--- config.mk ---
export PLATFORM = ihp-sg13g2
export DESIGN_NAME = ycbcr2rgb
export DESIGN_NICKNAME = d
export VERILOG_FILES = /design/src/rtl/ycbcr_pkg.sv /design/src/rtl/ycbcr2rgb_pix.sv /design/src/rtl/ycbcr2rgb.sv
export SDC_FILE = /design/constraint.sdc
export NUM_CORES = 1
export LEC_CHECK = 0
export BUFFER_PORTS_ARGS = -buffer_cell sg13g2_buf_2
export CORE_ASPECT_RATIO = 2
export CORE_MARGIN = 20
export CORE_UTILIZATION = 40
export CTS_BUF_LIST = sg13g2_buf_4 sg13g2_buf_8 sg13g2_buf_16
export DETAILED_ROUTE_END_ITERATION = 8
export SYNTH_ARGS = -nofsm -noshare
export SYNTH_HDL_FRONTEND = slang
export SYNTH_HIERARCHICAL = 1
export SYNTH_SLANG_ARGS = --single-unit
--- constraint.sdc ---
create_clock -name clk_in -period 2.2 [get_ports clk_in]
set_clock_uncertainty 0.05 [all_clocks]
set_input_delay 0.44 -clock clk_in [delete_from_list [all_inputs] [get_ports clk_in]]
set_output_delay 0.44 -clock clk_in [all_outputs]
set_load 0.02 [all_outputs]
--- src/rtl/ycbcr_pkg.sv ---
`default_nettype none
// ============================================================================
// Module  : ycbcr_pkg
// Brief   : Shared constants for the BT.709 limited-range YCbCr -> RGB path.
// Revision: 1.0  initial release
// ============================================================================
package ycbcr_pkg;

    // Q8 BT.709 inverse-matrix coefficients
    localparam int c_coef_y  = 298;
    localparam int c_coef_rv = 459;
    localparam int c_coef_gu = 55;
    localparam int c_coef_gv = 136;
    localparam int c_coef_bu = 541;

    // Offsets at 8-bit scale; multiplied by 2^(w-8) for wider components
    localparam int c_off_y   = 16;
    localparam int c_off_c   = 128;
    localparam int c_shift   = 8;

    localparam int c_num_comp = 3;
    localparam int c_comp_y   = 0;
    localparam int c_comp_cb  = 1;
    localparam int c_comp_cr  = 2;
    localparam int c_ch_b     = 0;
    localparam int c_ch_g     = 1;
    localparam int c_ch_r     = 2;

    // Matrix entry for output channel ch (B/G/R) and input component comp (Y/Cb/Cr)
    function automatic int coef(input int ch, input int comp);
        int v;
        v = 0;
        if (comp == c_comp_y)                          v = c_coef_y;
        else if (ch == c_ch_r && comp == c_comp_cr)    v = c_coef_rv;
        else if (ch == c_ch_g && comp == c_comp_cb)    v = -c_coef_gu;
        else if (ch == c_ch_g && comp == c_comp_cr)    v = -c_coef_gv;
        else if (ch == c_ch_b && comp == c_comp_cb)    v = c_coef_bu;
        return v;
    endfunction

    function automatic int comp_bias(input int comp, input int w);
        return ((comp == c_comp_y) ? c_off_y : c_off_c) << (w - 8);
    endfunction

    function automatic int pix_lsb(input int p, input int w);
        return c_num_comp * w * p;
    endfunction

    function automatic int comp_lsb(input int comp, input int w);
        return comp * w;
    endfunction

endpackage
`default_nettype wire

--- src/rtl/ycbcr2rgb_pix.sv ---
`default_nettype none
// ============================================================================
// Module  : ycbcr2rgb_pix
// Brief   : One pixel's 4-stage YCbCr->RGB datapath (offset, multiply, sum,
//           shift+clamp). YCBCR2RGB_ROUND_EN selects round-half-up in S4.
// Revision: 1.0  initial release
// ============================================================================
module ycbcr2rgb_pix
    import ycbcr_pkg::*;
#(
    parameter int DATA_WIDTH = 8
) (
    input  logic                    clk,
    input  logic                    rst,
    input  logic                    i_en,
    input  logic [3*DATA_WIDTH-1:0] i_ycbcr,
    output logic [3*DATA_WIDTH-1:0] o_rgb
);

    localparam int c_aw = DATA_WIDTH + 12;

`ifdef YCBCR2RGB_ROUND_EN
    localparam logic signed [c_aw-1:0] c_rnd = c_aw'(1 << (c_shift - 1));
`else
    localparam logic signed [c_aw-1:0] c_rnd = '0;
`endif
    localparam logic signed [c_aw-1:0] c_max = c_aw'((1 << DATA_WIDTH) - 1);

    logic signed [DATA_WIDTH:0] r_comp [c_num_comp];
    logic signed [c_aw-1:0]     r_prod [c_num_comp][c_num_comp];
    logic signed [c_aw-1:0]     r_sum  [c_num_comp];
    logic signed [c_aw-1:0]     w_shr  [c_num_comp];
    logic [DATA_WIDTH-1:0]      w_clamp[c_num_comp];

    always_ff @(posedge clk) begin
        if (rst) begin
            for (int c = 0; c < c_num_comp; c++) begin
                r_comp[c] <= '0;
                r_sum[c]  <= '0;
                for (int k = 0; k < c_num_comp; k++) begin
                    r_prod[c][k] <= '0;
                end
            end
            o_rgb <= '0;
        end else if (i_en) begin
            for (int c = 0; c < c_num_comp; c++) begin
                r_comp[c] <= $signed({1'b0, i_ycbcr[comp_lsb(c, DATA_WIDTH) +: DATA_WIDTH]})
                           - $signed((DATA_WIDTH + 1)'(comp_bias(c, DATA_WIDTH)));
            end
            // Zero-coefficient products reduce to constants in synthesis
            for (int ch = 0; ch < c_num_comp; ch++) begin
                for (int c = 0; c < c_num_comp; c++) begin
                    r_prod[ch][c] <= c_aw'(r_comp[c]) * c_aw'(coef(ch, c));
                end
                r_sum[ch] <= r_prod[ch][0] + r_prod[ch][1] + r_prod[ch][2];
                o_rgb[comp_lsb(ch, DATA_WIDTH) +: DATA_WIDTH] <= w_clamp[ch];
            end
        end
    end

    always_comb begin
        for (int ch = 0; ch < c_num_comp; ch++) begin
            w_shr[ch]   = (r_sum[ch] + c_rnd) >>> c_shift;
            w_clamp[ch] = w_shr[ch][DATA_WIDTH-1:0];
            if (w_shr[ch][c_aw-1]) begin
                w_clamp[ch] = '0;
            end else if (w_shr[ch] > c_max) begin
                w_clamp[ch] = '1;
            end
        end
    end

endmodule
`default_nettype wire

--- src/rtl/ycbcr2rgb.sv ---
`default_nettype none
// ============================================================================
// Module  : ycbcr2rgb
// Brief   : AXI-Stream BT.709 limited-range YCbCr 4:4:4 to RGB converter,
//           N pixels per beat, 4-cycle latency. Build option: YCBCR2RGB_ROUND_EN.
// Revision: 1.0  initial release
// ============================================================================
module ycbcr2rgb
    import ycbcr_pkg::*;
#(
    parameter int PIX_PER_CLOCK = 1,
    parameter int DATA_WIDTH    = 8
) (
    input  logic                                  clk_in,
    input  logic                                  reset,
    input  logic [3*DATA_WIDTH*PIX_PER_CLOCK-1:0] rdata,
    input  logic                                  rlast,
    input  logic                                  ruser,
    input  logic                                  rvalid,
    output logic                                  rready,
    output logic [3*DATA_WIDTH*PIX_PER_CLOCK-1:0] tdata,
    output logic                                  tlast,
    output logic                                  tuser,
    output logic                                  tvalid,
    input  logic                                  tready
);

    localparam int c_pix_w = c_num_comp * DATA_WIDTH;
    localparam int c_depth = 4;

    logic               w_en;
    logic [c_depth-1:0] r_vld;
    logic [c_depth-1:0] r_last;
    logic [c_depth-1:0] r_user;

    // Whole pipeline moves as one: it may advance whenever the output slot frees
    assign w_en   = ~r_vld[c_depth-1] | tready;
    assign rready = w_en;
    assign tvalid = r_vld[c_depth-1];
    assign tlast  = r_last[c_depth-1];
    assign tuser  = r_user[c_depth-1];

    always_ff @(posedge clk_in) begin
        if (reset) begin
            r_vld  <= '0;
            r_last <= '0;
            r_user <= '0;
        end else if (w_en) begin
            r_vld  <= {r_vld[c_depth-2:0],  rvalid};
            r_last <= {r_last[c_depth-2:0], rvalid & rlast};
            r_user <= {r_user[c_depth-2:0], rvalid & ruser};
        end
    end

    generate
        for (genvar p = 0; p < PIX_PER_CLOCK; p++) begin : g_pix
            ycbcr2rgb_pix #(
                .DATA_WIDTH (DATA_WIDTH)
            ) u_pix (
                .clk     (clk_in),
                .rst     (reset),
                .i_en    (w_en),
                .i_ycbcr (rdata[pix_lsb(p, DATA_WIDTH) +: c_pix_w]),
                .o_rgb   (tdata[pix_lsb(p, DATA_WIDTH) +: c_pix_w])
            );
        end
    endgenerate

endmodule
`default_nettype wire

--- ihp-sg13g2_excerpts/config.mk ---
# From ihp-sg13g2/config.mk (excerpt)
# The design's config.mk overrides what is set with ?=.
export DONT_USE_CELLS += \
sg13g2_lgcp_1 \
sg13g2_sighold \
sg13g2_slgcp_1 \
sg13g2_dfrbp_2
export CORE_MARGIN ?= 17.5
export PLACE_DENSITY ?= 0.65
export MIN_ROUTING_LAYER    ?= Metal2
export MAX_ROUTING_LAYER    ?= Metal5
--- ihp-sg13g2_excerpts/tech.lef ---
# From ihp-sg13g2/lef/sg13g2_tech.lef (excerpt)
LAYER Metal2
  TYPE ROUTING ;
  DIRECTION VERTICAL ;
  PITCH 0.48 ;
  WIDTH 0.20 ;
END Metal2
LAYER Metal3
  TYPE ROUTING ;
  DIRECTION HORIZONTAL ;
  PITCH 0.42 ;
  WIDTH 0.20 ;
END Metal3
LAYER Metal4
  TYPE ROUTING ;
  DIRECTION VERTICAL ;
  PITCH 0.48 ;
  WIDTH 0.20 ;
END Metal4
LAYER Metal5
  TYPE ROUTING ;
  DIRECTION HORIZONTAL ;
  PITCH 0.42 ;
  WIDTH 0.20 ;
END Metal5
# From ihp-sg13g2/lef/sg13g2_stdcell.lef (excerpt)
SITE CoreSite
  CLASS CORE ;
  SIZE 0.48 BY 3.78 ;
END CoreSite
--- ihp-sg13g2_excerpts/setRC.tcl ---
# From ihp-sg13g2/setRC.tcl (excerpt)
# kohm/um and pF/um, for estimates until the routed wires are extracted.
set_layer_rc -layer Metal2 -resistance 2.53519E-03 -capacitance 1.69121E-04
set_layer_rc -layer Metal3 -resistance 1.54329E-03 -capacitance 1.82832E-04
set_layer_rc -layer Metal4 -resistance 6.31424E-04 -capacitance 1.66454E-04
set_layer_rc -layer Metal5 -resistance 6.84051E-04 -capacitance 8.57431E-05
set_wire_rc -signal -resistance 2.07259E-03 -capacitance 1.73072E-04
set_wire_rc -clock -resistance 2.48603E-03 -capacitance 1.44812E-04
--- ihp-sg13g2_excerpts/cells.lib ---
/* An excerpt, not the whole library; the values are those that the flow read. Cells: for some kinds
   of gate, the type with the most instances after synthesis (run 1). It also covers part of the
   worst setup path after synthesis (run 1). Delay tables are given for some arcs of that path, cut
   to the rows and columns near its slews and loads. Of an arc's conditions, only those that set its
   delay on the path are kept. Other cells, attributes and tables are omitted. */
/* ihp-sg13g2/lib/sg13g2_stdcell_typ_1p20V_25C.lib */
library (sg13g2_stdcell_typ_1p20V_25C) {
  delay_model : table_lookup;
  capacitive_load_unit (1,pf);
  leakage_power_unit : "1pW";
  time_unit : "1ns";
  voltage_unit : "1V";
  nom_temperature : 25;
  nom_voltage : 1.2;
  operating_conditions (sg13g2_stdcell_typ_1p20V_25C) {
    process : 1;
    temperature : 25;
    voltage : 1.2;
  }
  lu_table_template (TIMING_DELAY_7x7ds1) {
    variable_1 : input_net_transition;
    variable_2 : total_output_net_capacitance;
  }
  cell (sg13g2_a21oi_1) {
    area : 9.072;
    cell_leakage_power : 114.477;
    pin (Y) {
      direction : "output";
      function : "!((A1*A2)+B1)";
      max_capacitance : 0.3;
    }
    pin (A1) {
      direction : "input";
      capacitance : 0.00301392;
    }
    pin (A2) {
      direction : "input";
      capacitance : 0.00304949;
    }
    pin (B1) {
      direction : "input";
      capacitance : 0.00287829;
    }
  }
  cell (sg13g2_a22oi_1) {
    area : 10.8486;
    pin (Y) {
      direction : "output";
      function : "!((A1*A2)+(B1*B2))";
      max_capacitance : 0.3;
      timing () {
        related_pin : "A1";
        timing_sense : negative_unate;
        timing_type : combinational;
        when : "(A2 * B1)";
        cell_fall (TIMING_DELAY_7x7ds1) {
          index_1 ("0.0966, 0.174, 0.3294");
          index_2 ("0.001, 0.0234");
          values ( \
            "0.0760862, 0.181709", \
            "0.0964667, 0.219119", \
            "0.125164, 0.278817" \
          );
        }
      }
    }
    pin (A1) {
      direction : "input";
      capacitance : 0.00310361;
    }
    pin (A2) {
      direction : "input";
      capacitance : 0.00309569;
    }
    pin (B1) {
      direction : "input";
      capacitance : 0.00303787;
    }
    pin (B2) {
      direction : "input";
      capacitance : 0.00301539;
    }
  }
  cell (sg13g2_and4_1) {
    area : 14.5152;
    pin (X) {
      direction : "output";
      function : "(A*B*C*D)";
      max_capacitance : 0.3;
      timing () {
        related_pin : "B";
        timing_sense : positive_unate;
        timing_type : combinational;
        cell_rise (TIMING_DELAY_7x7ds1) {
          index_1 ("0.0966, 0.174");
          index_2 ("0.001, 0.0234");
          values ( \
            "0.157046, 0.240545", \
            "0.18056, 0.26552" \
          );
        }
      }
    }
    pin (A) {
      direction : "input";
      capacitance : 0.00236977;
    }
    pin (B) {
      direction : "input";
      capacitance : 0.00249579;
    }
    pin (C) {
      direction : "input";
      capacitance : 0.00249119;
    }
    pin (D) {
      direction : "input";
      capacitance : 0.00249915;
    }
  }
  cell (sg13g2_buf_4) {
    area : 14.5152;
    pin (X) {
      direction : "output";
      function : "A";
      max_capacitance : 1.2;
      timing () {
        related_pin : "A";
        timing_sense : positive_unate;
        timing_type : combinational;
        cell_rise (TIMING_DELAY_7x7ds1) {
          index_1 ("0.0186, 0.0966, 0.174");
          index_2 ("0.001, 0.0936, 0.156");
          values ( \
            "0.0708627, 0.146472, 0.190494", \
            "0.112562, 0.189354, 0.233147", \
            "0.142069, 0.221334, 0.264958" \
          );
        }
      }
    }
    pin (A) {
      direction : "input";
      capacitance : 0.00370215;
    }
  }
  cell (sg13g2_dfrbpq_1) {
    area : 48.9888;
    pin (Q) {
      direction : "output";
      function : "IQ";
      max_capacitance : 0.3;
      timing () {
        related_pin : "CLK";
        timing_sense : non_unate;
        timing_type : rising_edge;
        cell_rise (TIMING_DELAY_7x7ds1) {
          index_1 ("0.0186, 0.0966");
          index_2 ("0.001, 0.0234, 0.039");
          values ( \
            "0.156312, 0.221556, 0.264872", \
            "0.193883, 0.259702, 0.303134" \
          );
        }
      }
    }
    pin (CLK) {
      direction : "input";
      capacitance : 0.00276968;
    }
    pin (D) {
      direction : "input";
      capacitance : 0.00141962;
    }
    pin (RESET_B) {
      direction : "input";
      capacitance : 0.00508666;
    }
    ff (IQ,IQN) {
      clear : "RESET_B'";
      clocked_on : "CLK";
      next_state : "D";
    }
  }
  cell (sg13g2_nand2_1) {
    area : 7.2576;
    cell_leakage_power : 81.2456;
    pin (Y) {
      direction : "output";
      function : "!(A*B)";
      max_capacitance : 0.3;
    }
    pin (A) {
      direction : "input";
      capacitance : 0.00288593;
    }
    pin (B) {
      direction : "input";
      capacitance : 0.00297812;
    }
  }
  cell (sg13g2_nor2_1) {
    area : 7.2576;
    cell_leakage_power : 82.9235;
    pin (Y) {
      direction : "output";
      function : "!(A+B)";
      max_capacitance : 0.3;
    }
    pin (A) {
      direction : "input";
      capacitance : 0.00304068;
    }
    pin (B) {
      direction : "input";
      capacitance : 0.00291906;
    }
  }
  cell (sg13g2_nor2b_1) {
    area : 9.072;
    pin (Y) {
      direction : "output";
      function : "!(A+!B_N)";
      max_capacitance : 0.3;
      timing () {
        related_pin : "B_N";
        timing_sense : positive_unate;
        timing_type : combinational;
        cell_rise (TIMING_DELAY_7x7ds1) {
          index_1 ("0.0186, 0.0966");
          index_2 ("0.001, 0.0234, 0.039");
          values ( \
            "0.0718906, 0.203199, 0.292994", \
            "0.105429, 0.236985, 0.327056" \
          );
        }
      }
    }
    pin (A) {
      direction : "input";
      capacitance : 0.00292348;
    }
    pin (B_N) {
      direction : "input";
      capacitance : 0.00226593;
    }
  }
  cell (sg13g2_o21ai_1) {
    area : 9.072;
    cell_leakage_power : 126.64;
    pin (Y) {
      direction : "output";
      function : "!((A1+A2)*B1)";
      max_capacitance : 0.3;
      timing () {
        related_pin : "B1";
        timing_sense : negative_unate;
        timing_type : combinational;
        when : "(!A1 * A2)";
        cell_rise (TIMING_DELAY_7x7ds1) {
          index_1 ("0.0186, 0.0966");
          index_2 ("0.001, 0.0234");
          values ( \
            "0.0262113, 0.103863", \
            "0.049992, 0.147256" \
          );
        }
      }
    }
    pin (A1) {
      direction : "input";
      capacitance : 0.00337155;
    }
    pin (A2) {
      direction : "input";
      capacitance : 0.0033406;
    }
    pin (B1) {
      direction : "input";
      capacitance : 0.00320963;
    }
  }
  cell (sg13g2_xnor2_1) {
    area : 14.5152;
    pin (Y) {
      direction : "output";
      function : "!(A^B)";
      max_capacitance : 0.3;
      timing () {
        related_pin : "B";
        timing_sense : positive_unate;
        timing_type : combinational;
        when : "A";
        cell_fall (TIMING_DELAY_7x7ds1) {
          index_1 ("0.0186, 0.0966");
          index_2 ("0.001, 0.0234");
          values ( \
            "0.0719399, 0.16319", \
            "0.103958, 0.197621" \
          );
        }
      }
    }
    pin (A) {
      direction : "input";
      capacitance : 0.00562179;
    }
    pin (B) {
      direction : "input";
      capacitance : 0.00508831;
    }
  }
}
## After elaboration in Yosys (flattened, before gate mapping)

Memory sizes are Yosys's and may differ from the RTL's.
Cells that the tools add are included.

| storage, ports and cells | value |
|---|---|
| memories kept | 3 |
| register bits | 36 |
| bits of input ports | 30 |
| bits in writable memories | 264 |
| output and inout port bits | 28 |

| operators by class | value |
|---|---|
| bitwise logic cells | 19 |
| $mul | 5 |
| order comparisons | 3 |
| multiplexer cells | 26 |
| $add $sub $neg | 9 |

Memory list:

| memory | depth | width | rd ports | clocked after Yosys merged registers in | wr ports | line | RTL |
|---|---|---|---|---|---|---|---|
| g_pix[0].u_pix.r_prod | 3 | 59 | 3 | 0 | 3 | ycbcr2rgb_pix.sv:30 | `logic signed [c_aw-1:0] r_prod [c_num_comp][c_num_comp];` |
| g_pix[0].u_pix.r_sum | 3 | 20 | 3 | 0 | 3 | ycbcr2rgb_pix.sv:31 | `logic signed [c_aw-1:0] r_sum [c_num_comp];` |
| g_pix[0].u_pix.r_comp | 3 | 9 | 3 | 0 | 3 | ycbcr2rgb_pix.sv:29 | `logic signed [DATA_WIDTH:0] r_comp [c_num_comp];` |

Operators by type and width:

| kind | count |
|---|---|
| $mux W20 | 9 |
| $add A20 B20 Y20 | 6 |
| $mux W19 | 3 |
| $mux W8 | 6 |
| $gt A12 B9 Y1 const B | 3 |
| $mux W9 | 3 |
| $mul A9 B11 Y20 const B | 1 |
| $mul A9 B10 Y19 const B | 1 |
| $mul A9 B9 Y18 const B | 1 |
| $sub A8 B8 Y9 const B | 2 |
| $mul A9 B7 Y16 const B | 1 |
| $or A1 B1 Y1 | 16 |
| $mul A9 B6 Y15 const B | 1 |
| $sub A8 B5 Y9 const B | 1 |
| $mux W1 | 5 |
| $and A1 B1 Y1 | 2 |
| $not A1 Y1 | 1 |

## Longest topological paths before layout

Gate-level depths: netlist (run 1).

| logic depth | value |
|---|---|
| depth in word-level cells | 6 |
| depth in mapped cells | 18 |

## Hierarchy

The synthesis (run 1) kept the hierarchy.

Modules (own cells, without submodules):

| module | instances | area each (um2) | seq. area each (um2) | cells an instance |
|---|---|---|---|---|
| ycbcr2rgb_pix | 1 | 28584.3 | 7789.2 | 2318 |
| ycbcr2rgb | 1 | 1070.5 | 587.9 | 53 |

## Worst setup path before layout (run 1)

Ideal clock, no wire load.

| timing | value |
|---|---|
| path type | register to register |
| start | mem g_pix[0].u_pix/r_comp[0][12] in the netlist's numbering |
| end | mem g_pix[0].u_pix/r_prod[0][13] in the netlist's numbering |
| setup time | 0.128 ns |
| path buffers | 4 |
| arrival time | 1.910 ns |
| period minus slack after synthesis | 2.088 ns |
| required time | 2.022 ns |
| path slack | 0.112 ns |
| stages on the path, launching flop included | 17 |
| cells stage by stage | dfrbpq_1 buf_4 nor2b_1 buf_8 a21oi_2 xnor2_1 a221oi_1 a22oi_1 a221oi_1 buf_2 xor2_1 and4_1 buf_2 nor3_1 nor4_2 mux2_1 o21ai_1 |

RTL lines:

| item | line |
|---|---|
| from (decl) | ycbcr2rgb_pix.sv:29 |
| to (decl) | ycbcr2rgb_pix.sv:30 |

## The excerpt's cells in the synthesized netlist (run 1)

Cells by type:

| cell | count | area of all instances (um2) |
|---|---|---|
| nor2_1 | 281 | 2039.4 |
| a21oi_1 | 256 | 2322.4 |
| nand2_1 | 235 | 1705.5 |
| o21ai_1 | 233 | 2113.8 |
| xnor2_1 | 189 | 2743.4 |
| dfrbpq_1 | 171 | 8377.1 |
| nor2b_1 | 73 | 662.3 |
| a22oi_1 | 41 | 444.8 |
| buf_4 | 20 | 290.3 |
| and4_1 | 2 | 29.0 |
| other types (29) | 870 | 8926.8 |
| all cells | 2371 | 29654.8 |

## Cell delays on the worst setup path before layout (run 1)

Ideal clock, no wire load.

| launch | value |
|---|---|
| path type | register to register |
| clock arrival at the launching flip-flop | 0.0000 ns |

Arc by arc:

| cell | pins | edges | input transition (ns) | fanout | output load (pF) | arc delay (ns) | output arrival (ns) |
|---|---|---|---|---|---|---|---|
| dfrbpq_1 | CLK->Q | rise->rise | 0.0000 | 1 | 0.0039 | 0.1557 | 0.1557 |
| buf_4 | A->X | rise->rise | 0.0281 | 7 | 0.0173 | 0.0893 | 0.2449 |
| nor2b_1 | B_N->Y | rise->rise | 0.0350 | 1 | 0.0087 | 0.1241 | 0.3691 |
| buf_8 | A->X | rise->rise | 0.0911 | 10 | 0.0332 | 0.1038 | 0.4729 |
| a21oi_2 | B1->Y | rise->fall | 0.0330 | 4 | 0.0165 | 0.0436 | 0.5164 |
| xnor2_1 | B->Y | fall->fall | 0.0737 | 2 | 0.0059 | 0.1148 | 0.6313 |
| a221oi_1 | A1->Y | fall->rise | 0.0654 | 3 | 0.0087 | 0.1932 | 0.8245 |
| a22oi_1 | A1->Y | rise->fall | 0.1783 | 1 | 0.0028 | 0.1071 | 0.9316 |
| a221oi_1 | C1->Y | fall->rise | 0.0708 | 1 | 0.0027 | 0.0924 | 1.0240 |
| buf_2 | A->X | rise->rise | 0.1042 | 5 | 0.0170 | 0.1208 | 1.1448 |
| xor2_1 | B->X | rise->rise | 0.0489 | 2 | 0.0083 | 0.1294 | 1.2743 |
| and4_1 | B->X | rise->rise | 0.1083 | 1 | 0.0027 | 0.1668 | 1.4411 |
| buf_2 | A->X | rise->rise | 0.0385 | 4 | 0.0120 | 0.0826 | 1.5237 |
| nor3_1 | B->Y | rise->fall | 0.0371 | 1 | 0.0056 | 0.0452 | 1.5689 |
| nor4_2 | C->Y | fall->rise | 0.0534 | 1 | 0.0051 | 0.1268 | 1.6956 |
| mux2_1 | S->X | rise->fall | 0.1077 | 1 | 0.0031 | 0.1813 | 1.8769 |
| o21ai_1 | B1->Y | fall->rise | 0.0362 | 1 | 0.0014 | 0.0331 | 1.9100 |

| at the end point | value |
|---|---|
| arrival time | 1.9100 ns |
| required time | 2.0222 ns |
| path slack | 0.1122 ns |

==> results_dict.tcl, run 1 <==
set metrics [dict create \
    coreArea_um2 73300 \
    p_int_uw 9580 \
    place_ws_ps -120 \
    antenna_found_initial 0 \
    synthMuxAreaShare_pct 1.54 \
    netSwitchingPower_uw 3490 \
    synth_warnings 7 \
    worstPathMaxFanout 4 \
    period_minus_slack_ps 2310 \
    drt_wl_total_um 71100 \
    synth_seq_area_share_pct 28.2 \
    clk_latency_ps 290 \
    avgRoutedWirePerCell_um 25.0 \
    leakage_uw 2.55 \
    ys.flop_type "dfrbpq_1" \
    crit_path_end_kind "flip-flop" \
    cts.clk_slew.worst_paths_ps 20 \
    power-per-cell-area_nw_per_um2 370 \
    path_class "flip-flop to flip-flop" \
    required_ps 2310 \
    rrSetupSlack_ps -110 \
    drive_above_1_share_pct 12.0 \
    drt_iter0_markers 1482 \
    pin_count 58 \
    first_pass_iters 5 \
    cts-root-buf "buf_16" \
    grt_max_degree 17 \
    grt_util_all_layers_pct 9.17 \
    tns_ps -141 \
    synth_cells 2371 \
    layout_common_cells "buf_1 (361), nor2_1 (273), a21oi_1 (241), o21ai_1 (233), nand2_1 (229)" \
    max_freq_mhz 433 \
    min_period_over_period_pct 105 \
    finalWorstSetupSlack_ps -107 \
    cts_max_level 5 \
    tightest_slew_ps 533 \
    grt-ovfl-total 0 \
    slew_headroom_pct 78.7 \
    tap_cells 0 \
    gp_congestion 0.518 \
    synthSimpleGateAreaFrac_pct 26.2 \
    synth_comb_area_leader "simple AND/OR/NAND/NOR gates" \
    setup_viol 3 \
    areaGrowthSynthToFinish_pct 19.3 \
    hold_violations 0 \
    synth_top_area_share_pct 28.2 \
    die_h_um 425 \
    arrival_ps 2420 \
    vias_per_cell 6.29 \
    fanout_violations 1 \
    rows 101 \
    synthesis.area_um2 29700 \
    seqPwrFrac_pct 39.3 \
    rsz0062_at_grt "true" \
    hpwl_um 57400 \
    tritoncts "built" \
    violations "max-fanout violations, negative setup slack" \
    ys_ff_latch 171 \
    grt_pass1_wl_um 108000 \
    synthTopCellsByArea "dfrbpq_1 (28%), xnor2_1 (9.3%), a21oi_1 (7.8%)" \
    pwr-share-comb_pct 26.3 \
    portBuffers 57 \
    grt_pass1_vias 16300 \
    swShare_pct 26.7 \
    ys_types 39 \
    vdd.ir_drop.worst_uv 13100 \
    synth_compound_area_share_pct 21.5 \
    dieWidth_um 233 \
    p_clk_share_pct 34.4 \
    vias 17900 \
    start_kind "flip-flop" \
    drc 0 \
    die-area_um2 98800 \
    clockBufferDepth 3 \
    synth_top_area_cell "dfrbpq_1" \
    cts_buffers 49 \
    start_util_pct 40.5 \
    run_status "finished, violations left" \
    min_path_type "flip-flop to flip-flop" \
    drv_cap 0 \
    synth_xor_xnor_area_share_pct 12.0 \
    fin_nets 2863 \
    drv_slew 0 \
    antenna_cells 0 \
    cts.sinks 171 \
    syn_area_per_cell_um2 12.5 \
    final_common_cell "buf_1" \
    antenna_left 0 \
]
final timing paths:
kind / start / endpoint / cells after the start
hold / removal: g_pix[0].u_pix/r_sum[0][50] / g_pix[0].u_pix/r_sum[0][50] / 2
setup / recovery: g_pix[0].u_pix/r_prod[0][63] / g_pix[0].u_pix/r_sum[0][37] / 15
setup reg to reg: g_pix[0].u_pix/r_prod[0][63] / g_pix[0].u_pix/r_sum[0][37] / 15
hold reg to reg: g_pix[0].u_pix/r_sum[0][50] / g_pix[0].u_pix/r_sum[0][50] / 2
cells by family after synthesis:
kind of cell | count (synthesis)
other cells | 2
buf+inv | 365
compound gates | 639
mux | 25
simple gates | 924
xor+xnor | 245
flops | 171
cell usage after synthesis (all sizes together) (16+ instances only):
library cell    n
inv            90
and2           40
nand2         255
a221oi         49
nor2b          77
nor4           16
mux2           25
nor3           55
nand3b         19
o21ai         233
nor2          284
a21oi         272
a22oi          41
or2            31
dfrbpq        171
xor2           56
a21o           44
xnor2         189
buf           275
nand3          54
nand2b         51
routing by layer:
| layer | wire length [um] | track usage (%) | vias to the layer above |
|---|---|---|---|
| Metal4 | 8240 | 1.35 | 2 |
| Metal1 | - | - | 8793 |
| Metal5 | 1 | 0 | - |
| Metal2 | 39700 | 26.8 | 8098 |
| Metal3 | 23100 | 10.4 | 985 |
stage by stage:
| stage | hold slack (ps) | power [uW] | instance area (um^2) | instances | util (%) |
|---|---|---|---|---|---|
| floorplan | 211 | 7570 | 30900 | 2540 | - |
| detailed placement | 227 | 8350 | 31900 | 2720 | 43.6 |
| finish | 230 | 13100 | 35400 | 2842 | 48.3 |
| CTS | 231 | 12900 | 34300 | 2791 | 46.9 |
| global route | 237 | 13700 | 35400 | 2842 | 48.3 |
| global placement | 223 | 8260 | 31900 | 2720 | 43.6 |
what timing repair did:
action	4_1_cts	5_1_grt
setup endpoints to repair	14	40
hold buffers	0	0
pin swaps	11	101
resized for setup	10	135
setup buffers	11	51
registers in the layout (all words and copies together) (netlist names):
| name | cells |
|---|---|
| g_pix.u_pix/o_rgb | 24 |
| g_pix.u_pix/r_comp | 25 |
| g_pix.u_pix/r_prod | 74 |
| g_pix.u_pix/r_sum | 36 |
| r_last | 4 |
| r_user | 4 |
| r_vld | 4 |
power by group through the flow:
| stage | logic [uW] | clock network, uW | registers [uW] |
|---|---|---|---|
| after global placement | 3120 | 0 | 5140 |
| after floorplan | 2570 | 0 | 5000 |
| final | 3450 | 4500 | 5140 |
| after global routing | 3780 | 4690 | 5180 |
| after CTS | 3230 | 4550 | 5130 |
| after detailed placement | 3200 | 0 | 5160 |
critical path, cell delays in order (launching register included):
cell	delay (ps)
dfrbpq_2	190
xnor2_1	110
xnor2_1	170
buf_1	120
nor2_2	30
a221oi_1	190
o21ai_1	140
o21ai_1	120
buf_2	120
a22oi_1	180
nor4_2	200
nor4_2	90
o21ai_1	180
buf_1	130
a21oi_2	40
nor4_2	110
layout make-up:
cell class                      instances  area (um^2)
Clock buffer                           49         2220
Clock inverter                         11         59.9
Fill cell                            4502        37900
Inverter                               90          508
Multi-Input combinational cell       1833        18500
Sequential cell                       171         8420
Tie cell                              171         1240
Timing Repair Buffer                  517         4450
No activity file was read; power rests on OpenSTA's default activity.
==> inputs of run 2 (changes only) <==
==> constraint.sdc (replaced) <==
create_clock -name clk_in -period 2.1 [get_ports clk_in]
set_clock_uncertainty 0.05 [all_clocks]
set_input_delay 0.42 -clock clk_in [delete_from_list [all_inputs] [get_ports clk_in]]
set_output_delay 0.42 -clock clk_in [all_outputs]
set_load 0.02 [all_outputs]
==> results_dict.tcl, run 2 (synthesis gave the netlist of run 1 again) <==
set metrics [dict create \
    grt_max_degree 17 \
    vdd.ir_drop.worst_uv 11000 \
    vias 18400 \
    cts.clk_slew.worst_paths_ps 20 \
    tightest_slew_ps 495 \
    portBuffers 57 \
    cts.sinks 171 \
    top_register "g_pix.u_pix/r_prod" \
    drt_wl_total_um 72600 \
    finalWorstSetupSlack_ps -88.8 \
    path_class "flip-flop to flip-flop" \
    worst-path-buf-inv 3 \
    violations "max-fanout violations, negative setup slack" \
    slowest_stage "dfrbpq_2" \
    run_status "finished, violations left" \
    rows 101 \
    start_util_pct 40.5 \
    cts_buffers 49 \
    antenna_left 0 \
    metal2Wirelength_um 39800 \
    dieWidth_um 233 \
    clockBufferDepth 3 \
    fanout_violations 1 \
    hpwl_um 58300 \
    worstPathMaxFanout 6 \
    rsz0062_at_grt "true" \
    max_stage_delay_ps 220 \
    multi_input_area_um2 18500 \
    fin_nets 3002 \
    fill_cells 4475 \
    worst_path_most_repeated_cell "o21ai_1" \
    drc 0 \
    setup_viol 12 \
    cts-root-buf "buf_16" \
    cts_max_level 5 \
    cpLargestDelayFamily "compound AO/OA/AOI/OAI gates" \
    areaGrowthSynthToFinish_pct 23.1 \
    coreArea_um2 73300 \
    crit_path_end_kind "flip-flop" \
    wl_metal4_um 9930 \
    grt_util_all_layers_pct 9.39 \
    antenna_cells 0 \
    gp_congestion 0.521 \
    layout_common_cells "buf_1 (472), nor2_1 (272), a21oi_1 (234), o21ai_1 (233), nand2_1 (225)" \
    min_path_type "flip-flop to flip-flop" \
    die-area_um2 98800 \
    drive_above_1_share_pct 12.9 \
    slew_headroom_pct 80.2 \
    dpl_cell_area_um2 32800 \
    place_ws_ps -114 \
    ff_latch_area_um2 8430 \
    grt_pass1_vias 16700 \
    grt-ovfl-total 0 \
    reg.largest.list "g_pix.u_pix/r_prod x74, g_pix.u_pix/r_sum x36, g_pix.u_pix/r_comp x25" \
    pin_count 58 \
    first_pass_iters 5 \
    grt_pass1_wl_um 110000 \
    avgRoutedWirePerCell_um 24.4 \
    antenna_found_initial 0 \
    final_util_pct 49.8 \
    drt_iter0_markers 1490 \
    required_ps 2210 \
    post-route-cell-area_um2 36500 \
    arrival_ps 2300 \
    die_h_um 425 \
    tap_cells 0 \
    hold_violations 0 \
    drv_slew 0 \
    start_kind "flip-flop" \
    path_cells "nor2b_2, a22oi_1, xnor2_1, o21ai_1, a221oi_1, o21ai_1, xor2_1, buf_2, inv_2, o21ai_1, buf_1, o21ai_1, xnor2_1, a21oi_1" \
    max_freq_mhz 457 \
    tritoncts "built" \
    largest_register_ffs 74 \
    min_period_over_period_pct 104 \
    vias_per_cell 6.16 \
    final_common_cell "buf_1" \
    leakage_uw 2.48 \
    route.metal3.wl_um 22900 \
    clk_latency_ps 310 \
    power-per-cell-area_nw_per_um2 381 \
    period_minus_slack_ps 2190 \
    drv_cap 0 \
]
==> run 2: repair_timing <==
action,in CTS,in global routing
setup buffers,50,56
pin swaps,51,113
hold buffers,0,0
cloned,0,0
gates resized for setup,48,111
setup endpoints to repair,27,46
==> run 2: power by group <==
part           total, uW  internal, uW  switching, uW
clock               4710          3390           1310
combinational       3820          1690           2130
sequential          5380          5070            304
==> run 2: final cells by class <==
type,count,share of cell area (%)
flip-flops and latches,171,23.1
tie cells,171,3.40
multi-input cells,1833,50.7
clock buffers,49,6.09
inverters,90,1.41
repair buffers,656,15.1
clock inverters,11,0.164
==> run 2: routing by layer <==
metal | GRT usage (%) | up-vias | part of all wire [%]
Metal2 | 27.3 | 8209 | 55
Metal3 | 10.3 | 1098 | 32
Metal4 | 2.03 | 6 | 14
Metal1 | - | 9060 | -
Metal5 | 0 | - | 0.048
==> run 2: through the flow <==
step / TNS (ps) / total power (uW) / cells / hold slack (ps)
3_5_place_dp: -1620 / 8850 / 2826 / 230
4_1_cts: -99.2 / 13700 / 2936 / 193
3_3_place_gp: -406 / 8740 / 2826 / 225
2_1_floorplan: 0 / 7930 / 2540 / 211
5_1_grt: -3190 / 14500 / 2981 / 183
6_report: -583 / 13900 / 2981 / 235
==> run 2: worst reg2reg max path: stages, from the launching register on <==
cell      delay [ps]
dfrbpq_2         220
nor2b_2          120
a22oi_1           90
xnor2_1          150
o21ai_1          210
a221oi_1         140
o21ai_1          170
xor2_1           190
buf_2            120
inv_2             30
o21ai_1          180
buf_1            120
o21ai_1           70
xnor2_1          120
a21oi_1           90
==> run 2: final timing paths <==
kind	start	to	slack (ps)	depth (start not counted)
max reg2reg	g_pix[0].u_pix/r_comp[0][22]	g_pix[0].u_pix/r_prod[0][107]	-90	14
min reg2reg	g_pix[0].u_pix/r_sum[0][14]	g_pix[0].u_pix/r_sum[0][14]	240	2
min	g_pix[0].u_pix/r_sum[0][14]	g_pix[0].u_pix/r_sum[0][14]	240	2
max	g_pix[0].u_pix/r_comp[0][22]	g_pix[0].u_pix/r_prod[0][107]	-90	14
==> inputs of run 3 (changes only) <==
--- a/config.mk
+++ b/config.mk
@@ -7,11 +7,11 @@
 export LEC_CHECK = 0
 export BUFFER_PORTS_ARGS = -buffer_cell sg13g2_buf_2
 export CORE_ASPECT_RATIO = 2
-export CORE_MARGIN = 20
+export CORE_MARGIN = 22
 export CORE_UTILIZATION = 40
 export CTS_BUF_LIST = sg13g2_buf_4 sg13g2_buf_8 sg13g2_buf_16
 export DETAILED_ROUTE_END_ITERATION = 8
+export SLEW_MARGIN = 20
 export SYNTH_ARGS = -nofsm -noshare
 export SYNTH_HDL_FRONTEND = slang
-export SYNTH_HIERARCHICAL = 1
 export SYNTH_SLANG_ARGS = --single-unit
==> results_dict.tcl, run 3 <==
set metrics [dict create \
    p_total_uw 13700 \
    vias 18200 \
    drc 0 \
    cts.clk_slew.worst_paths_ps 20 \
    max_stage_delay_ps 270 \
    drv_cap 0 \
    min_path_type "primary input to flip-flop" \
    cts_max_level 5 \
    power-per-cell-area_nw_per_um2 381 \
    tightest_slew_ps 355 \
    cts-hold-fix-buffers 0 \
    largest_register_ffs 74 \
    r2r_cells 21 \
    tap_cells 0 \
    grt_pass1_wl_um 110000 \
    vias_per_cell 6.06 \
    violations "max-fanout violations, negative setup slack" \
    arrival_ps 2500 \
    max_freq_mhz 424 \
    pin_count 58 \
    ys_ff_latch 171 \
    slowest_stage "a221oi_1" \
    synth_top_area_cell "dfrbpq_1" \
    run_status "finished, violations left" \
    start_kind "flip-flop" \
    setup_viol 27 \
    synth_cells 2296 \
    clockBufferDepth 3 \
    cts_buffers 49 \
    top_register "g_pix.u_pix.r_prod" \
    drv_slew 0 \
    fanout_violations 1 \
    rsz0062_at_grt "true" \
    antenna_left 0 \
    hpwl_um 56700 \
    synth_seq_area_share_pct 29.8 \
    cpLargestDelayFamily "buffers and inverters" \
    dieWidth_um 231 \
    clk_latency_ps 320 \
    drt_iter0_markers 1123 \
    grt_max_degree 17 \
    drt_wl_total_um 70500 \
    cp.depth 21 \
    avgRoutedWirePerCell_um 23.4 \
    reg.largest.list "g_pix.u_pix.r_prod x74, g_pix.u_pix.r_sum x36, g_pix.u_pix.r_comp x25" \
    die-area_um2 96900 \
    die_h_um 419 \
    drive_above_1_share_pct 11.4 \
    hold_depth 3 \
    min_period_over_period_pct 112 \
    hold_violations 0 \
    final_common_cell "buf_1" \
    ys_types 37 \
    coreArea_um2 69300 \
    synth_warnings 2 \
    synthTopCellsByArea "dfrbpq_1 (30%), xnor2_1 (8.5%), nor2_1 (8.4%)" \
    synth_common_cells "nor2_1 (326), nand2_1 (307), a21oi_1 (238), buf_1 (195), o21ai_1 (190)" \
    first_pass_iters 4 \
    final_util_pct 52.0 \
    cts.sinks 171 \
    syn_area_per_cell_um2 12.2 \
    worst-path-buf-inv 11 \
    yosysMostFrequentCell "nor2_1" \
    path_cells "xor2_1, buf_2, xnor2_1, buf_2, or3_1, o21ai_1, a221oi_1, o21ai_1, buf_1, buf_1, buf_1, buf_2, buf_2, buf_1, buf_1, buf_1, buf_1, nand2_2, xnor2_1, nor2_1, nor3_1" \
    start_util_pct 40.5 \
    tritoncts "built" \
    fin_cells 3008 \
    antenna_cells 0 \
    synthesis.area_um2 28100 \
    synth_top_area_share_pct 29.8 \
    leakage_uw 2.25 \
    period_minus_slack_ps 2360 \
    portBuffers 57 \
    path_class "flip-flop to flip-flop" \
    layout_common_cells "buf_1 (555), nor2_1 (303), nand2_1 (297), a21oi_1 (214), o21ai_1 (190)" \
    crit_path_end_kind "flip-flop" \
    cts-root-buf "buf_16" \
    fill_cells 4232 \
    slew_headroom_pct 85.9 \
    vdd.ir_drop.worst_uv 9770 \
    worstPathMaxFanout 3 \
    gp_congestion 0.545 \
    fin_nets 3029 \
    ys.flop_type "dfrbpq_1" \
    rows 98 \
    finalWorstSetupSlack_ps -261 \
    grt_pass1_vias 16700 \
    worst_path_most_repeated_cell "buf_1" \
    grt-ovfl-total 0 \
    required_ps 2240 \
    grt_util_all_layers_pct 9.55 \
    areaGrowthSynthToFinish_pct 28.3 \
    antenna_found_initial 0 \
    placedCellCount 2858 \
]
-- run 3: cell count changes in the layout (fill, tap and decap cells not counted), sizes merged, moves of 13 or more --
| cell | delta |
|---|---|
| a21o | -14 |
| a21oi | -33 |
| buf | +76 |
| inv | -13 |
| nand2 | +52 |
| nor2 | +44 |
| nor2b | -50 |
| nor3 | +52 |
| o21ai | -43 |
| xnor2 | -25 |
-- run 3: layout make-up --
class / count / area [um^2] / area share [%]
multi-input combinational: 1797 / 17600 / 49.0
timing repair buffer: 732 / 6020 / 16.7
sequential: 171 / 8420 / 23.4
clock buffer: 49 / 2220 / 6.17
tie: 171 / 1240 / 3.44
clock inverter: 11 / 59.9 / 0.166
inverter: 77 / 426 / 1.18
-- run 3: repair_timing --
item	CTS	global route
setup buffers	65	40
gates resized for setup	59	95
endpoints found under the setup margin	31	51
pin swaps	80	119
-- run 3: final timing paths --
kind	start	endpoint	slack (ps)
min reg2reg	g_pix[0].u_pix.r_sum[0][56]	g_pix[0].u_pix.r_sum[0][56]	230
max	g_pix[0].u_pix.r_comp[0][23]	g_pix[0].u_pix.r_prod[0][70]	-260
max reg2reg	g_pix[0].u_pix.r_comp[0][23]	g_pix[0].u_pix.r_prod[0][70]	-260
min	rdata[9]	g_pix[0].u_pix.r_comp[0][10]	230
-- run 3: cells by family (layout without fill, tap and decap cells) --
family / Yosys count / count (layout) / synth area share (%)
and+or+nand+nor: 1002 / 1002 / 29.3
AOI/OAI and AO/OA: 554 / 554 / 19.5
buffers and inverters: 327 / 869 / 8.78
xor gates and xnor gates: 226 / 226 / 11.7
DFF: 171 / 171 / 29.8
muxes: 15 / 15 / 0.969
other: 1 / 171 / 0.0258
-- run 3: stage by stage --
step,hold WS (ps),area (um^2),TNS [ps],setup WS (ps)
finish,231,36000,-2420,-261
floorplan,215,29300,-623,-178
global placement,229,32400,-587,-124
CTS,194,35400,-843,-116
detailed placement,231,32400,-2270,-182
global route,83.3,36000,-9140,-422
-- run 3: power breakdown --
group | switching, uW | internal, uW
Clock | 1330 | 3390
Sequential | 280 | 5060
Combinational | 2050 | 1640
Total | 3650 | 10100
-- run 3: tightest hold or removal path, cell delays in order --
cell	delay, ps
buf_2	60
nand2_1	30
a21oi_1	50
-- run 3: layer usage --
metal / wire length [um] / vias up / global-route usage, %
Metal5: 0 / - / 0
Metal4: 8600 / 0 / 1.59
Metal3: 22300 / 1077 / 10.4
Metal2: 39600 / 8120 / 28.5
Metal1: - / 9039 / -
